[src/rtl/cmp_pkg.sv]
// Shared types and helpers for the iterative branch comparator.
package cmp_pkg;

  typedef enum logic [1:0] {
    S_IDLE = 2'd0,
    S_CMP  = 2'd1,
    S_DONE = 2'd2
  } cmp_state_e;

  // Width of the chunk index; at least one bit even for a single chunk.
  function automatic int unsigned idx_width(input int unsigned nchunk);
    return (nchunk > 1) ? $clog2(nchunk) : 1;
  endfunction

endpackage

[src/rtl/chunk_cmp.sv]
// Combinational unsigned less-than / equal on one W-bit chunk.
module chunk_cmp #(
  parameter int unsigned W = 8
) (
  input  logic [W-1:0] i_a,
  input  logic [W-1:0] i_b,
  output logic         o_lt,
  output logic         o_eq
);

  assign o_lt = (i_a < i_b);
  assign o_eq = (i_a == i_b);

endmodule

[src/rtl/branch_cmp_seq.sv]
// Iterative MSB-first branch comparator: CHUNK bits per cycle, signed/unsigned,
// valid/ready on both sides with registered results.
module branch_cmp_seq
  import cmp_pkg::*;
#(
  parameter int unsigned XLEN       = 32,
  parameter int unsigned CHUNK      = 8,
  parameter bit          EARLY_EXIT = 1'b1
) (
  input  logic            i_clk,
  input  logic            i_rst_n,
  input  logic            i_valid,
  output logic            o_ready,
  input  logic [XLEN-1:0] i_rs1_data,
  input  logic [XLEN-1:0] i_rs2_data,
  input  logic            i_br_un,
  output logic            o_valid,
  input  logic            i_ready,
  output logic            o_br_less,
  output logic            o_br_equal
);

  localparam int unsigned NCHUNK = XLEN / CHUNK;
  localparam int unsigned IDXW   = idx_width(NCHUNK);
  localparam logic [IDXW-1:0] IDX_LAST = IDXW'(NCHUNK - 1);

  if ((XLEN % CHUNK) != 0) begin : g_bad_chunk
    $error("branch_cmp_seq: XLEN must be a multiple of CHUNK");
  end

  cmp_state_e      r_state;
  logic [XLEN-1:0] r_a;
  logic [XLEN-1:0] r_b;
  logic [IDXW-1:0] r_idx;
  logic            r_diff;
  logic            r_lt;
  logic            r_ready;
  logic            r_valid;
  logic            r_less;
  logic            r_equal;

  logic [XLEN-1:0] w_sign_mask;
  logic            w_lt;
  logic            w_eq;
  logic            w_first_diff;

  // Flipping the sign bit maps two's-complement order onto unsigned order.
  assign w_sign_mask = {~i_br_un, {(XLEN-1){1'b0}}};

  // Operands shift left each cycle, so the chunk under test is always on top.
  chunk_cmp #(.W(CHUNK)) u_chunk_cmp (
    .i_a  (r_a[XLEN-1 -: CHUNK]),
    .i_b  (r_b[XLEN-1 -: CHUNK]),
    .o_lt (w_lt),
    .o_eq (w_eq)
  );

  assign w_first_diff = ~w_eq & ~r_diff;

  always_ff @(posedge i_clk or negedge i_rst_n) begin
    if (!i_rst_n) begin
      r_state <= S_IDLE;
      r_a     <= '0;
      r_b     <= '0;
      r_idx   <= IDX_LAST;
      r_diff  <= 1'b0;
      r_lt    <= 1'b0;
      r_ready <= 1'b1;
      r_valid <= 1'b0;
      r_less  <= 1'b0;
      r_equal <= 1'b0;
    end else begin
      case (r_state)
        S_IDLE: begin
          if (i_valid) begin
            r_a     <= i_rs1_data ^ w_sign_mask;
            r_b     <= i_rs2_data ^ w_sign_mask;
            r_idx   <= IDX_LAST;
            r_diff  <= 1'b0;
            r_lt    <= 1'b0;
            r_less  <= 1'b0;
            r_equal <= 1'b0;
            r_ready <= 1'b0;
            r_state <= S_CMP;
          end
        end
        S_CMP: begin
          r_a <= r_a << CHUNK;
          r_b <= r_b << CHUNK;
          if (w_first_diff) begin
            r_diff <= 1'b1;
            r_lt   <= w_lt;
          end
          if (EARLY_EXIT && w_first_diff) begin
            r_less  <= w_lt;
            r_equal <= 1'b0;
            r_valid <= 1'b1;
            r_state <= S_DONE;
          end else if (r_idx == '0) begin
            // A difference found on this last chunk still counts as the first one.
            r_less  <= r_diff ? r_lt : w_lt;
            r_equal <= ~r_diff & w_eq;
            r_valid <= 1'b1;
            r_state <= S_DONE;
          end else begin
            r_idx <= r_idx - IDXW'(1);
          end
        end
        S_DONE: begin
          if (i_ready) begin
            r_valid <= 1'b0;
            r_ready <= 1'b1;
            r_state <= S_IDLE;
          end
        end
        default: begin
          r_valid <= 1'b0;
          r_ready <= 1'b1;
          r_state <= S_IDLE;
        end
      endcase
    end
  end

  assign o_ready    = r_ready;
  assign o_valid    = r_valid;
  assign o_br_less  = r_less;
  assign o_br_equal = r_equal;

endmodule

[config.mk]
export PLATFORM = asap7
export DESIGN_NAME = branch_cmp_seq
export DESIGN_NICKNAME = d
export VERILOG_FILES = /design/src/rtl/cmp_pkg.sv /design/src/rtl/chunk_cmp.sv /design/src/rtl/branch_cmp_seq.sv
export SDC_FILE = /design/constraint.sdc
export NUM_CORES = 1
export LEC_CHECK = 0
export BUFFER_PORTS_ARGS = -buffer_cell BUFx2_ASAP7_75t_R
export CELL_PAD_IN_SITES_DETAIL_PLACEMENT = 1
export CELL_PAD_IN_SITES_GLOBAL_PLACEMENT = 2
export CORE_ASPECT_RATIO = 0.7
export CORE_MARGIN = 1
export CORE_UTILIZATION = 43
export CORNER = BC
export CTS_BUF_LIST = BUFx4_ASAP7_75t_R
export CTS_CLUSTER_SIZE = 10
export DETAILED_ROUTE_END_ITERATION = 10
export PLACE_DENSITY = 0.95
export SLEW_MARGIN = 5
export SYNTH_ARGS = -nofsm -noshare
export SYNTH_HDL_FRONTEND = slang
export SYNTH_SLANG_ARGS = --single-unit
[constraint.sdc]
# times in ps, capacitances in fF
create_clock -name i_clk -period 299 [get_ports i_clk]
set_input_delay 59.8 -clock i_clk [delete_from_list [all_inputs] [get_ports i_clk]]
set_output_delay 59.8 -clock i_clk [all_outputs]
set_load 0.5 [all_outputs]
* Yosys cells after proc, flatten, opt, wreduce, memory -nomap -nowiden
Cells that the tools add are included.
** Word-level totals
- Output and inout bits :: 4
- Register bits after elaboration :: 74
- Bits of input ports :: 69
- Word-level logic and storage cells :: 71
** Cells by class
- Bitwise operators :: 9
- Reductions and logical operators :: 10
- Add/sub/neg operators :: 1
- Equal/unequal tests :: 9
- Magnitude comparators :: 1
- Multiplexer cells :: 31
** Operators by type and width (count)
- $pmux 32 s2 :: 2
- $mux 32 :: 2
- $xor 32x32->32 :: 2
- $reduce_and 3->1 :: 5
- $mux 2 :: 7
- $mux 1 :: 12
- $ne 2x2->1 const B :: 5
- $eq 8x8->1 :: 1
- $lt 8x8->1 :: 1
- $pmux 1 s2 :: 4
- $pmux 1 s3 :: 2
- $pmux 2 s3 :: 1
- $not 1->1 :: 5
- $logic_not 2->1 :: 2
- $pmux 2 s2 :: 1
- $reduce_and 4->1 :: 1
- $ne 3x3->1 const B :: 1
- $and 1x1->1 :: 2
- $eq 2x1->1 const B :: 1
- $eq 2x2->1 const B :: 1
- $reduce_and 2->1 :: 1
- $reduce_bool 2->1 :: 1
- $sub 2x1->2 const B :: 1

* Longest topological paths before layout
Gate-level depths: netlist of the first run.
- Depth in word-level cells :: 5
- Depth in mapped cells :: 8
- Mapped depth without buffers :: 6

* Cells and area by module
Synthesis of the first run repeated with hierarchy kept, for this count alone.
** Unflattened totals
- Cell total of the unflattened synthesis :: 413
- Area total of the unflattened synthesis :: 58.626 um^2
** Modules (own cells, without submodules)
- branch_cmp_seq :: cells an instance 383, times used 1, sequential area each 28.052 um^2, area an instance 55.171 um^2
- chunk_cmp :: cells an instance 30, times used 1, sequential area each 0.000 um^2, area an instance 3.455 um^2

* Worst setup path after synthesis of the first run
OpenSTA, ideal clock, no wires.
- Path type :: reg2reg
- Start point :: register r_a[27]
- End point :: register r_state[0]
- Stages on the path, launching flop included :: 7
- Buffers on the path :: 0
- Data arrival time :: 174.3 ps
- Required time :: 284.4 ps
- Clock period less this slack :: 188.8 ps
- Slack :: 110.2 ps
- Cells stage by stage :: DFFASRHQNx1 -> XOR2x1 -> OR4x1 -> NOR3x1 -> AND2x2 -> OA211x2 -> OR2x2
** On the way
- Word-level cells in the longest chain between the ends :: 5
- Elaborated cells between the ends (all ways) :: 7
- Classes of those cells :: 2 x eq/ne; 2 x mux; 2 x bitwise; 1 x reduce/logical
** RTL lines
- from (decl) :: RTL line branch_cmp_seq.sv:32 : logic [XLEN-1:0] r_a;
- from (signal assigned) :: RTL line branch_cmp_seq.sv:76 : r_a <= i_rs1_data ^ w_sign_mask;
- from (signal assigned) :: RTL line branch_cmp_seq.sv:88 : r_a <= r_a << CHUNK;
- $eq 8x8->1 (*) :: RTL line chunk_cmp.sv:12 : assign o_eq = (i_a == i_b);
- $not 1->1 (*) :: RTL line branch_cmp_seq.sv:58 : assign w_first_diff = ~w_eq & ~r_diff;
- $and 1x1->1 (*) :: RTL line branch_cmp_seq.sv:58
- $ne 3x3->1 (no line) / $mux 2 (equally long branches)
- $reduce_and 3->1 (no line) / $pmux 2 s3 (equally long branches)
- to (signal assigned) :: RTL line branch_cmp_seq.sv:62 : r_state <= S_IDLE;
- to (signal assigned) :: RTL line branch_cmp_seq.sv:84 : r_state <= S_CMP;
- to (signal assigned) :: RTL line branch_cmp_seq.sv:98 : r_state <= S_DONE;
- to (decl) :: RTL line branch_cmp_seq.sv:31 : cmp_state_e r_state;
Mark *: on every way between the ends. The rest lies on a longest branch, timed or not.
A chain may end at the register's enable or synchronous reset.

* Final worst setup path of the first run
- Start point :: register r_state[0]
- End point :: register r_a[30]
** On the way
- Word-level cells in the longest chain between the ends :: 3
- Elaborated cells between the ends (all ways) :: 6
- Classes of those cells :: 2 x eq/ne; 1 x mux; 3 x reduce/logical
** RTL lines
- $eq 2x1->1 / $logic_not 2->1 (equally long branches) :: RTL line branch_cmp_seq.sv:73 : case (r_state)
- $reduce_bool 2->1 (no line) / $ne 2x2->1 (equally long branches)
- $reduce_and 2->1 (no line)
Parallel ways exist; a longest one is shown, timed or not.

==> results of run 1 <==
## final timing paths
path	startpoint	endpoint	slack [ps]	cells after the start
setup / recovery	r_state[0]$_DFFE_PN0P_	r_a[30]$_DFFE_PN0P_	56	4
hold / removal	i_rs2_data[2]	r_b[2]$_DFFE_PN0P_	22	2
setup reg to reg	r_state[0]$_DFFE_PN0P_	r_a[30]$_DFFE_PN0P_	56	4
hold reg to reg	r_b[20]$_DFFE_PN0P_	r_b[20]$_DFFE_PN0P_	38	1
max in group asynchronous	i_rst_n	r_b[30]$_DFFE_PN0P_	196	2
min in group asynchronous	i_rst_n	o_valid$_DFFE_PN0P_	38	1
## per-layer routing
layer / part of all wire / up-vias / GRT usage / wire, um
M6: 0 / 0 / 0 / 0
M5: 0.035 / 0 / 0.02275 / 38
M3: 0.48 / 197 / 0.1463 / 519
M4: 0.091 / 45 / 0.03302 / 98
M1: - / 1446 / - / -
M7: 0 / - / 0 / 0
M2: 0.39 / 2163 / 0.1732 / 426
## metrics by stage
| step | utilization | cells | hold slack [ps] | total power, mW |
|---|---|---|---|---|
| 6_report | 0.5194 | 570 | 21.92 | 1.914 |
| 5_1_grt | 0.5194 | 570 | 19.09 | 1.985 |
| 4_1_cts | 0.5194 | 570 | 21.01 | 1.920 |
| 3_5_place_dp | 0.5083 | 554 | 38.74 | 1.704 |
| 3_3_place_gp | 0.5083 | 554 | 38.41 | 1.682 |
| 2_1_floorplan | - | 432 | 34.01 | 1.607 |
## cell type report
| class | instances | area [um2] | share of cell area |
|---|---|---|---|
| clock buffers | 10 | 1.021 | 0.01528 |
| clock inverters | 6 | 0.4082 | 0.006112 |
| flip-flops and latches | 74 | 28.05 | 0.4200 |
| repair buffers | 77 | 5.861 | 0.08775 |
| inverters | 36 | 1.604 | 0.02401 |
| well taps | 70 | 2.041 | 0.03056 |
| multi-input cells | 223 | 24.57 | 0.3678 |
| tie cells | 74 | 3.237 | 0.04846 |
## sequential cells by signal (all words and copies together), names as in the netlist
| name | count |
|---|---|
| r_state | 2 |
| o_ready | 1 |
| r_lt | 1 |
| r_a | 32 |
| r_idx | 2 |
| o_br_less | 1 |
| r_diff | 1 |
| o_br_equal | 1 |
| o_valid | 1 |
| r_b | 32 |
## logic make-up (layout without fill, tap and decap cells)
group                      Yosys count  in the layout
AOI/OAI and AO/OA                  137            137
buffers and inverters               61            129
and+or+nand+nor                     78             78
xor gates and xnor gates             7              7
DFF                                 74             74
other                                1             74
adders and majority gates            1              1
## cells in the mapped netlist (all sizes together)
cell type,n,area [um2]
XOR2,7,1.152
AOI221,1,0.2041
TIEHI,1,0.04374
AO221,2,0.3062
AO21,8,0.7144
AND3,4,0.3499
MAJ,1,0.1312
INV,36,1.604
AND2,4,0.3499
OAI22,2,0.2916
OR3,4,0.3499
AO22,18,2.362
NOR3,1,0.1604
AND4,1,0.1021
NAND2,54,4.724
NOR2,3,0.2624
OA22,2,0.2916
OAI21,2,0.2333
BUF,25,2.100
DFFASRHQN,74,28.05
AOI21,48,5.599
OA21,5,0.5103
AOI22,1,0.1458
OR4,4,0.4082
OR2,3,0.2624
OA211,48,5.599
## report_power, final
part           switching, mW  internal (mW)
clock network          0.134         0.0887
registers              0.177          0.646
logic                  0.451          0.418
==> results by group, run 1 <==
Run status
  – Status: complete, no violations

Worst setup path
  – Req. time, crit path: 331 ps
  – Worst Path Class, Setup: register to register
  – Setup crit end kind: register
  – Slowest-stage cell, CP: DFFASRHQNx1
  – Cell Chain, Critical Path: INVx3 -> OA21x2 -> OA211x2 -> AOI21x1
  – WP buf/inv: 1
  – Crit path max fanout: 48
  – Slowest stage delay, CP: 70 ps
  – Critical Path Source Type: register
  – CP delay by family, top: compound AO/OA/AOI/OAI gates
  – Arrival @ worst endpoint: 274 ps

STA
  – RSZ-0062 raised after global routing: no
  – # setup viols final: 0
  – Worst setup margin: 56.18 ps
  – Relative slew slack: 0.3652
  – Worst-margin pin slew: 203.1 ps
  – TNS Setup: 0 ps
  – Min cycle time layout: 242.8 ps
  – Tcrit/Tclk final: 0.8121
  – Final Hold Fails: 0
  – FMAX: 4118 MHz
  – Max-slew violation count: 0
  – Clock skew: 3.050 ps

Logic synthesis
  – Yosys reg bits: 74
  – Register area share after synthesis: 0.4982
  – Cell area after synthesis: 56.31 um2
  – Largest family of logic cells by synthesized area: compound AO/OA/AOI/OAI gates
  – Post-synthesis adder-cell area fraction: 0.002330
  – Netlist cell types: 33
  – Post-synthesis simple-gate area fraction: 0.1238
  – YS warnings: 1
  – Mean Syn Cell Area: 0.1568 um2
  – Complex-gate fraction of the synthesized area: 0.2887
  – Post-Syn Instances: 359
  – XOR/XNOR Fraction of Synth Area: 0.02046

Clock network
  – Post_cts resized: 0
  – CTS tree: done
  – Clock Sinks: 74
  – CTS H-tree depth: 3
  – Post-CTS Hold Buffers: 0
  – CTS Buf Count: 9
  – Clock root buffer: BUFx4
  – Clk buf depth: 2
  – Post-CTS setup buffers: 0
  – Skew-Pair Late Insertion Delay: 47 ps
  – Worst-path clk slew: 18 ps

Route
  – Drc violations: 0
  – Drt initial violations: 91
  – DRT Pass-1 Iters: 3
  – Post-Route WL: 1082 um
  – Vias per inst: 6.756
  – Vias post-DR: 3851
  – Avg WL per Cell: 1.898 um
  – Antenna viol nets, final: 0

Final layout
  – Share of cells above drive strength 1: 0.3300
  – Most frequent cells in the layout: 74 x DFFASRHQNx1, 74 x TIEHIx1, 72 x BUFx2
  – Final nets: 564
  – Post-route cell area: 66.79 um2
  – Area grow syn2layout: 18.62%
  – Filler cell count: 858
  – Ant. Diodes: 0

Power
  – Max IR drop VDD: 0.006518 V
  – Leak pwr: 28.79 nW
  – P per Cell Area: 28660 mW/mm2

Die
  – Height of the chip: 11.57 um
  – I/O pin count: 73
  – Die W: 15.68 um
  – Full die area: 181.4 um2
  – Row Count: 35
  – Initial cell density of the core: 0.4379
  – Core ar.: 128.6 um2

Flow run
  – Max-cap violations: 0

Placed design
  – HPWL after DPL: 793.3 um
  – Final Wtd Congestion: 0.5551
  – Post-DP Area: 65.36 um2
  – Pre-CTS setup slack: 72.75 ps
  – Port bufs: 72

Global routing
  – First-pass GRT wire length: 1803 um
  – Pin count of the biggest net entering global routing: 64
  – Vias in the first global route: 3746
  – GRT Overall Usage: 0.07613
  – GR Overflow Total: 0

Worst hold path
  – Worst Hold Class: primary input to register
Power figures use the tool's default switching activity.
==> run 2: changes to the inputs <==
Settings changed: CORE_UTILIZATION 43 to 40, PLACE_DENSITY 0.95 to 0.93.
Clock period 299 ps to 224 ps, I/O delays scaled along.
==> run 2 against run 1 <==
Hold slack got worse by 20 ps; largest power group unchanged; register-to-register slack got worse by 40 ps; core utilization decreased by 2.8 points.
==> results by group, run 2 (same netlist as run 1, synthesis figures left out) <==
Clock network
  – CTS H-tree depth: 3 (unchanged)
  – Worst-path clk slew: 19 ps (about the same)
  – Post_cts resized: 0 (unchanged)
  – Clk buf depth: 2 (unchanged)
  – Post-CTS Hold Buffers: 0 (unchanged)
  – Clock Sinks: 74 (unchanged)
  – Skew-Pair Late Insertion Delay: 47 ps (about the same)
  – CTS tree: done
  – Post-CTS setup buffers: 0 (unchanged)
  – Clock root buffer: BUFx4
  – CTS Buf Count: 9 (unchanged)

Power
  – P per Cell Area: 38480 mW/mm2 (+34%)
  – Internal Pwr Total: 1.570 mW (+36%)
  – Gate power share: 0.463 (+0.009)
  – Clock power share: 0.120 (+0.004)
  – Share of total power in sequential cells: 0.418 (-0.012)
  – Max IR drop VDD: 0.009322 V (+43%)
  – Leak pwr: 29.73 nW (+3.3%)
  – Power Total: 2.601 mW (+36%)
  – P_sw: 1.031 mW (+36%)
  – Sw Share: 0.3963 (-0.001168)

STA
  – Relative slew slack: 0.6029 (+0.2377)
  – Worst setup margin: 16.47 ps (-39.71 ps)
  – Final Hold Fails: 0 (unchanged)
  – FMAX: 4819 MHz (+17%)
  – RSZ-0062 raised after global routing: no
  – Tcrit/Tclk final: 0.9265 (+0.1144)
  – Min cycle time layout: 207.5 ps (-35.29 ps)
  – Max-slew violation count: 0 (unchanged)
  – TNS Setup: 0 ps (unchanged)
  – Worst-margin pin slew: 127.1 ps (-76.07 ps)
  – # setup viols final: 0 (unchanged)
  – Clock skew: 3.356 ps (+0.3057 ps)

Global routing
  – GRT Overall Usage: 0.07351 (-0.002614)
  – Vias in the first global route: 3798 (+1.4%)
  – GR Overflow Total: 0 (unchanged)
  – Pin count of the biggest net entering global routing: 64 (unchanged)
  – First-pass GRT wire length: 1821 um (+1.0%)

Die
  – Die W: 16.18 um (+3.2%)
  – Row Count: 36 (+2.9%)
  – Initial cell density of the core: 0.4095 (-0.02841)
  – Full die area: 193.0 um2 (+6.3%)
  – I/O pin count: 73 (unchanged)
  – Core ar.: 137.5 um2 (+6.9%)
  – Height of the chip: 11.93 um (+3.0%)

Worst setup path
  – Arrival @ worst endpoint: 240 ps (-34 ps)
  – Worst Path Class, Setup: register to register
  – Slowest stage delay, CP: 66 ps (-4 ps)
  – Req. time, crit path: 256 ps (-74 ps)
  – Slowest-stage cell, CP: DFFASRHQNx1
  – Cell Chain, Critical Path: NAND2x2 -> BUFx24 -> NAND2x1 -> OA211x2 -> AOI21x1
  – Setup crit end kind: register
  – Crit path max fanout: 60 (+25%)
  – Critical Path Source Type: register

Run status
  – Status: complete, no violations

Final layout
  – Post-route cell area: 67.59 um2 (+1.2%)
  – Area grow syn2layout: 20.04%
  – Share of cells above drive strength 1: 0.3340 (+0.003996)
  – Most frequent cells in the layout: 74 x DFFASRHQNx1, 74 x TIEHIx1, 72 x BUFx2
  – Multi-input gate area in the final layout: 24.57 um2 (unchanged)
  – Ant. Diodes: 0 (unchanged)
  – Final nets: 567 (+0.53%)
  – FF+latch area: 28.05 um2 (unchanged)
  – Utilization after layout: 0.4915 (-0.02787)
  – Biggest regs: r_a: 32 flops, r_b: 32 flops
  – Filler cell count: 913 (+6.4%)

Route
  – Drc violations: 0 (unchanged)
  – Vias post-DR: 3868 (+0.44%)
  – Antenna viol nets, final: 0 (unchanged)
  – DRT Pass-1 Iters: 4 (+1)
  – Vias per inst: 6.727 (-0.43%)
  – Post-Route WL: 1119 um (+3.4%)
  – Avg WL per Cell: 1.946 um (+2.5%)
  – Drt initial violations: 211 (+130%)

Placed design
  – Port bufs: 72 (unchanged)
  – Post-DP Area: 66.09 um2 (+1.1%)
  – HPWL after DPL: 817.3 um (+3.0%)
  – Pre-CTS setup slack: 27.72 ps (-45.02 ps)
  – Final Wtd Congestion: 0.5572 (+0.38%)

Flow run
  – Max-cap violations: 0 (unchanged)

Worst hold path
  – Worst Hold Class: primary input to asynchronous set/reset pin
[run 2: layout make-up]
type                            count  area share
Sequential cell                    74      0.4150
Multi-Input combinational cell    223      0.3635
Timing Repair Buffer               80     0.09664
Tie cell                           74     0.04789
Tap cell                           72     0.03106
Inverter                           36     0.02373
Clock buffer                       11     0.01661
Clock inverter                      5    0.005608
[run 2: critical path: cells and delay by family (launching register included)]
kind / cells / cell delay [ps]
DFF: 1 / 66
AOI/OAI and AO/OA: 2 / 39
and+or+nand+nor: 2 / 36
buffers and inverters: 1 / 27
[run 2: stage by stage]
stage	cells	hold WS, ps
after global routing	575	1.997
after global placement	559	38.46
after detailed placement	559	38.77
after CTS	575	5.311
final	575	2.259
after floorplan	432	19.01
[run 2: power groups by stage]
stage | sequential, mW | combinational, mW | clock (mW)
2_1_floorplan | 1.06 | 1.08 | 0
3_3_place_gp | 1.10 | 1.19 | 0
3_5_place_dp | 1.10 | 1.21 | 0
4_1_cts | 1.09 | 1.21 | 0.314
5_1_grt | 1.10 | 1.27 | 0.330
6_report | 1.09 | 1.20 | 0.311
[run 2: final timing paths]
kind / start / endpoint / slack, ps / cells after the start
max: r_state[1]$_DFFE_PN0P_ / r_b[30]$_DFFE_PN0P_ / 16 / 5
max reg2reg: r_state[1]$_DFFE_PN0P_ / r_b[30]$_DFFE_PN0P_ / 16 / 5
min reg2reg: r_b[19]$_DFFE_PN0P_ / r_b[19]$_DFFE_PN0P_ / 38 / 1
min in group i_clk: i_rs2_data[7] / r_b[7]$_DFFE_PN0P_ / 7 / 2
max in group asynchronous: i_rst_n / r_b[30]$_DFFE_PN0P_ / 154 / 2
min: i_rst_n / r_state[1]$_DFFE_PN0P_ / 2 / 1
[run 2: per-layer routing]
metal / wire length [um] / global-route usage
M3: 522 / 0.1384
M4: 87 / 0.03133
M5: 34 / 0.01673
M7: 0 / 0
M2: 474 / 0.1748
M6: 0 / 0
==> run 3: changes to the inputs <==
Settings changed: ABC_AREA from default to 1, CORE_UTILIZATION 40 to 39.
==> run 3 against run 2 <==
Global-route usage up 0.40 points; hold slack improved by 4.4 ps; clock skew fell by 0.29 ps; sequential power decreased by 5%; clock-buffer cell count is 1 lower; critical path type unchanged; critical endpoint is now o_br_less$_DFFE_PN0P_; largest cell class unchanged.
==> results by group, run 3 <==
Logic synthesis
  – Netlist cell types: 28 (-15%)
  – Most common cell in the netlist: AO21x1
  – Largest family of logic cells by synthesized area: compound AO/OA/AOI/OAI gates
  – Yosys top cell by area: DFFASRHQNx1
  – Post-Syn Instances: 430 (+20%)
  – Yosys reg bits: 74 (unchanged)
  – Mean Syn Cell Area: 0.1417 um2 (-9.7%)
  – Synth top area share: 0.4604 (-0.03779)
  – XOR/XNOR Fraction of Synth Area: 0.04523 (+0.02477)
  – Post-synthesis adder-cell area fraction: 0 (-0.002330)
  – Complex-gate fraction of the synthesized area: 0.2661 (-0.02262)
  – Post-synthesis simple-gate area fraction: 0.1443 (+0.02052)
  – Ys async rst share: 1.000 (unchanged)
  – Cell area after synthesis: 60.93 um2 (+8.2%)
  – Most frequent cells after synthesis: 91 x AO21x1, 74 x DFFASRHQNx1, 50 x INVx1, 47 x NOR2x1, 23 x OA21x2
  – Register area share after synthesis: 0.4604 (-0.03779)
  – YS warnings: 1 (unchanged)
  – Synth Flop Type: DFFASRHQNx1
  – Synth top area cells: DFFASRHQNx1 46%, AO21x1 13%, NOR2x1 6.7%

Worst setup path
  – Cell Chain, Critical Path: NOR2x2 -> AO21x2 -> INVx3 -> BUFx3 -> NOR2x1 -> OAI21x1
  – Critical Path Source Type: register
  – Slowest-stage cell, CP: DFFASRHQNx1
  – Req. time, crit path: 258 ps (about the same)
  – Crit path max fanout: 26 (-57%)
  – Setup crit end kind: register
  – Worst Path Class, Setup: register to register
  – Arrival @ worst endpoint: 244 ps (+4 ps)
  – Slowest stage delay, CP: 59 ps (-7 ps)
  – CP delay by family, top: flip-flops
  – WP buf/inv: 2 (+1)

Global routing
  – Vias in the first global route: 4255 (+12%)
  – First-pass GRT wire length: 2073 um (+14%)
  – GR Overflow Total: 0 (unchanged)
  – Pin count of the biggest net entering global routing: 80 (+25%)
  – GRT Overall Usage: 0.07752 (+0.004005)

Power
  – P_sw: 1.272 mW (+23%)
  – Sw Share: 0.4145 (+0.01826)
  – Share of total power in sequential cells: 0.337 (-0.081)
  – Internal Pwr Total: 1.797 mW (+14%)
  – Max IR drop VDD: 0.009805 V (+5.2%)
  – Clock power share: 0.093 (-0.027)
  – Leak pwr: 31.32 nW (+5.3%)
  – P per Cell Area: 42790 mW/mm2 (+11%)
  – Power Total: 3.069 mW (+18%)
  – Gate power share: 0.569 (+0.106)

Clock network
  – Skew-Pair Late Insertion Delay: 48 ps (about the same)
  – CTS H-tree depth: 3 (unchanged)
  – Post_cts resized: 0 (unchanged)
  – Clock root buffer: BUFx4
  – CTS tree: done
  – Post-CTS Hold Buffers: 0 (unchanged)
  – Post-CTS setup buffers: 0 (unchanged)
  – CTS Buf Count: 9 (unchanged)
  – Worst-path clk slew: 16 ps (-3 ps)
  – Clk buf depth: 2 (unchanged)
  – Clock Sinks: 74 (unchanged)

Route
  – DRT Pass-1 Iters: 4 (unchanged)
  – Vias post-DR: 4182 (+8.1%)
  – Drt initial violations: 99 (-53%)
  – Vias per inst: 6.494 (-3.5%)
  – Post-Route WL: 1267 um (+13%)
  – Avg WL per Cell: 1.967 um (+1.1%)
  – Drc violations: 0 (unchanged)
  – Antenna viol nets, final: 0 (unchanged)

Die
  – I/O pin count: 73 (unchanged)
  – Row Count: 38 (+5.6%)
  – Die W: 16.94 um (+4.7%)
  – Core ar.: 152.9 um2 (+11%)
  – Height of the chip: 12.46 um (+4.5%)
  – Initial cell density of the core: 0.3985 (-0.01100)
  – Full die area: 211.0 um2 (+9.4%)

STA
  – Final Hold Fails: 0 (unchanged)
  – Relative slew slack: 0.6548 (+0.05191)
  – # setup viols final: 0 (unchanged)
  – RSZ-0062 raised after global routing: no
  – Tcrit/Tclk final: 0.9374 (+0.01088)
  – TNS Setup: 0 ps (unchanged)
  – Min cycle time layout: 210.0 ps (+2.438 ps)
  – FMAX: 4763 MHz (-1.2%)
  – Worst-margin pin slew: 110.5 ps (-16.61 ps)
  – Clock skew: 3.068 ps (-0.2883 ps)
  – Max-slew violation count: 0 (unchanged)

Final layout
  – Ant. Diodes: 0 (unchanged)
  – Most common cell after layout, fill and taps aside: AO21x1
  – Biggest regs: r_a: 32 flops, r_b: 32 flops
  – Share of cells above drive strength 1: 0.2570 (-0.07695)
  – Final nets: 634 (+12%)
  – Most frequent cells in the layout: 90 x AO21x1, 74 x DFFASRHQNx1, 74 x TIEHIx1
  – Area grow syn2layout: 17.73%

Placed design
  – HPWL after DPL: 955.8 um (+17%)
  – Port bufs: 72 (unchanged)
  – Final Wtd Congestion: 0.5326 (-4.4%)

Run status
  – Status: complete, no violations

Worst hold path
  – Worst Hold Class: primary input to asynchronous set/reset pin

Flow run
  – Max-cap violations: 0 (unchanged)
[run 3: cell types whose count changed in the layout (fill, tap and decap cells not counted), sizes merged, moves of 18 or more]
cell   before  now
OA211      48    0
OA21        5   23
NOR2        3   49
NAND2      54   20
AO21        8   91
AOI21      48   10
[run 3: final timing paths]
path                                        start               endpoint  slack [ps]  cells past startpoint
max reg2reg                r_state[0]$_DFFE_PN0P_  o_br_less$_DFFE_PN0P_          14                      6
max in group asynchronous                 i_rst_n    r_b[12]$_DFFE_PN0P_         135                      2
min reg2reg                      r_lt$_DFFE_PN0P_       r_lt$_DFFE_PN0P_          38                      1
max                        r_state[0]$_DFFE_PN0P_  o_br_less$_DFFE_PN0P_          14                      6
min in group i_clk                  i_rs2_data[4]     r_b[4]$_DFFE_PN0P_           8                      2
min                                       i_rst_n     r_a[3]$_DFFE_PN0P_           7                      1
[run 3: layout make-up]
type | instances | area [um2]
Clock buffer | 10 | 1.021
Multi-Input combinational cell | 272 | 27.77
Clock inverter | 4 | 0.2624
Tap cell | 76 | 2.216
Fill cell | 1023 | 81.18
Tie cell | 74 | 3.237
Sequential cell | 74 | 28.05
Timing Repair Buffer | 81 | 6.794
Inverter | 53 | 2.377
[run 3: worst reg2reg max path: stages, from the launching register on]
cell and delay, ps:
DFFASRHQNx1 59, NOR2x2 27, AO21x2 30, INVx3 23, BUFx3 31, NOR2x1 18, OAI21x1 10
[run 3: cells by family after synthesis]
family          Yosys count
buf+inv                  83
xor+xnor                 17
other cells               1
flops                    74
compound gates          162
simple gates             93
[run 3: power by group through the flow]
| stage | logic, mW | registers [mW] | clock network, mW |
|---|---|---|---|
| final | 1.75 | 1.04 | 0.286 |
| after global routing | 1.84 | 1.05 | 0.306 |
| after detailed placement | 1.75 | 1.05 | 0 |
| after CTS | 1.75 | 1.04 | 0.291 |
| after floorplan | 1.64 | 1.00 | 0 |
| after global placement | 1.72 | 1.05 | 0 |
[run 3: metrics by stage]
step	util	setup WS, ps	hold WS [ps]	instance area, um2	cells
2_1_floorplan	-	38.77	19.01	64.12	503
3_3_place_gp	0.4607	20.73	36.56	70.45	630
3_5_place_dp	0.4607	17.50	37.14	70.45	630
4_1_cts	0.4691	14.65	7.097	71.73	644
5_1_grt	0.4691	4.984	5.417	71.73	644
6_report	0.4691	14.03	6.662	71.73	644
[run 3: routing by layer]
layer  track usage  routed length [um]
M6               0                   0
M3          0.1488                 583
M2          0.1800                 514
M5         0.02570                  49
M4         0.02673                 120
M7               0                   0
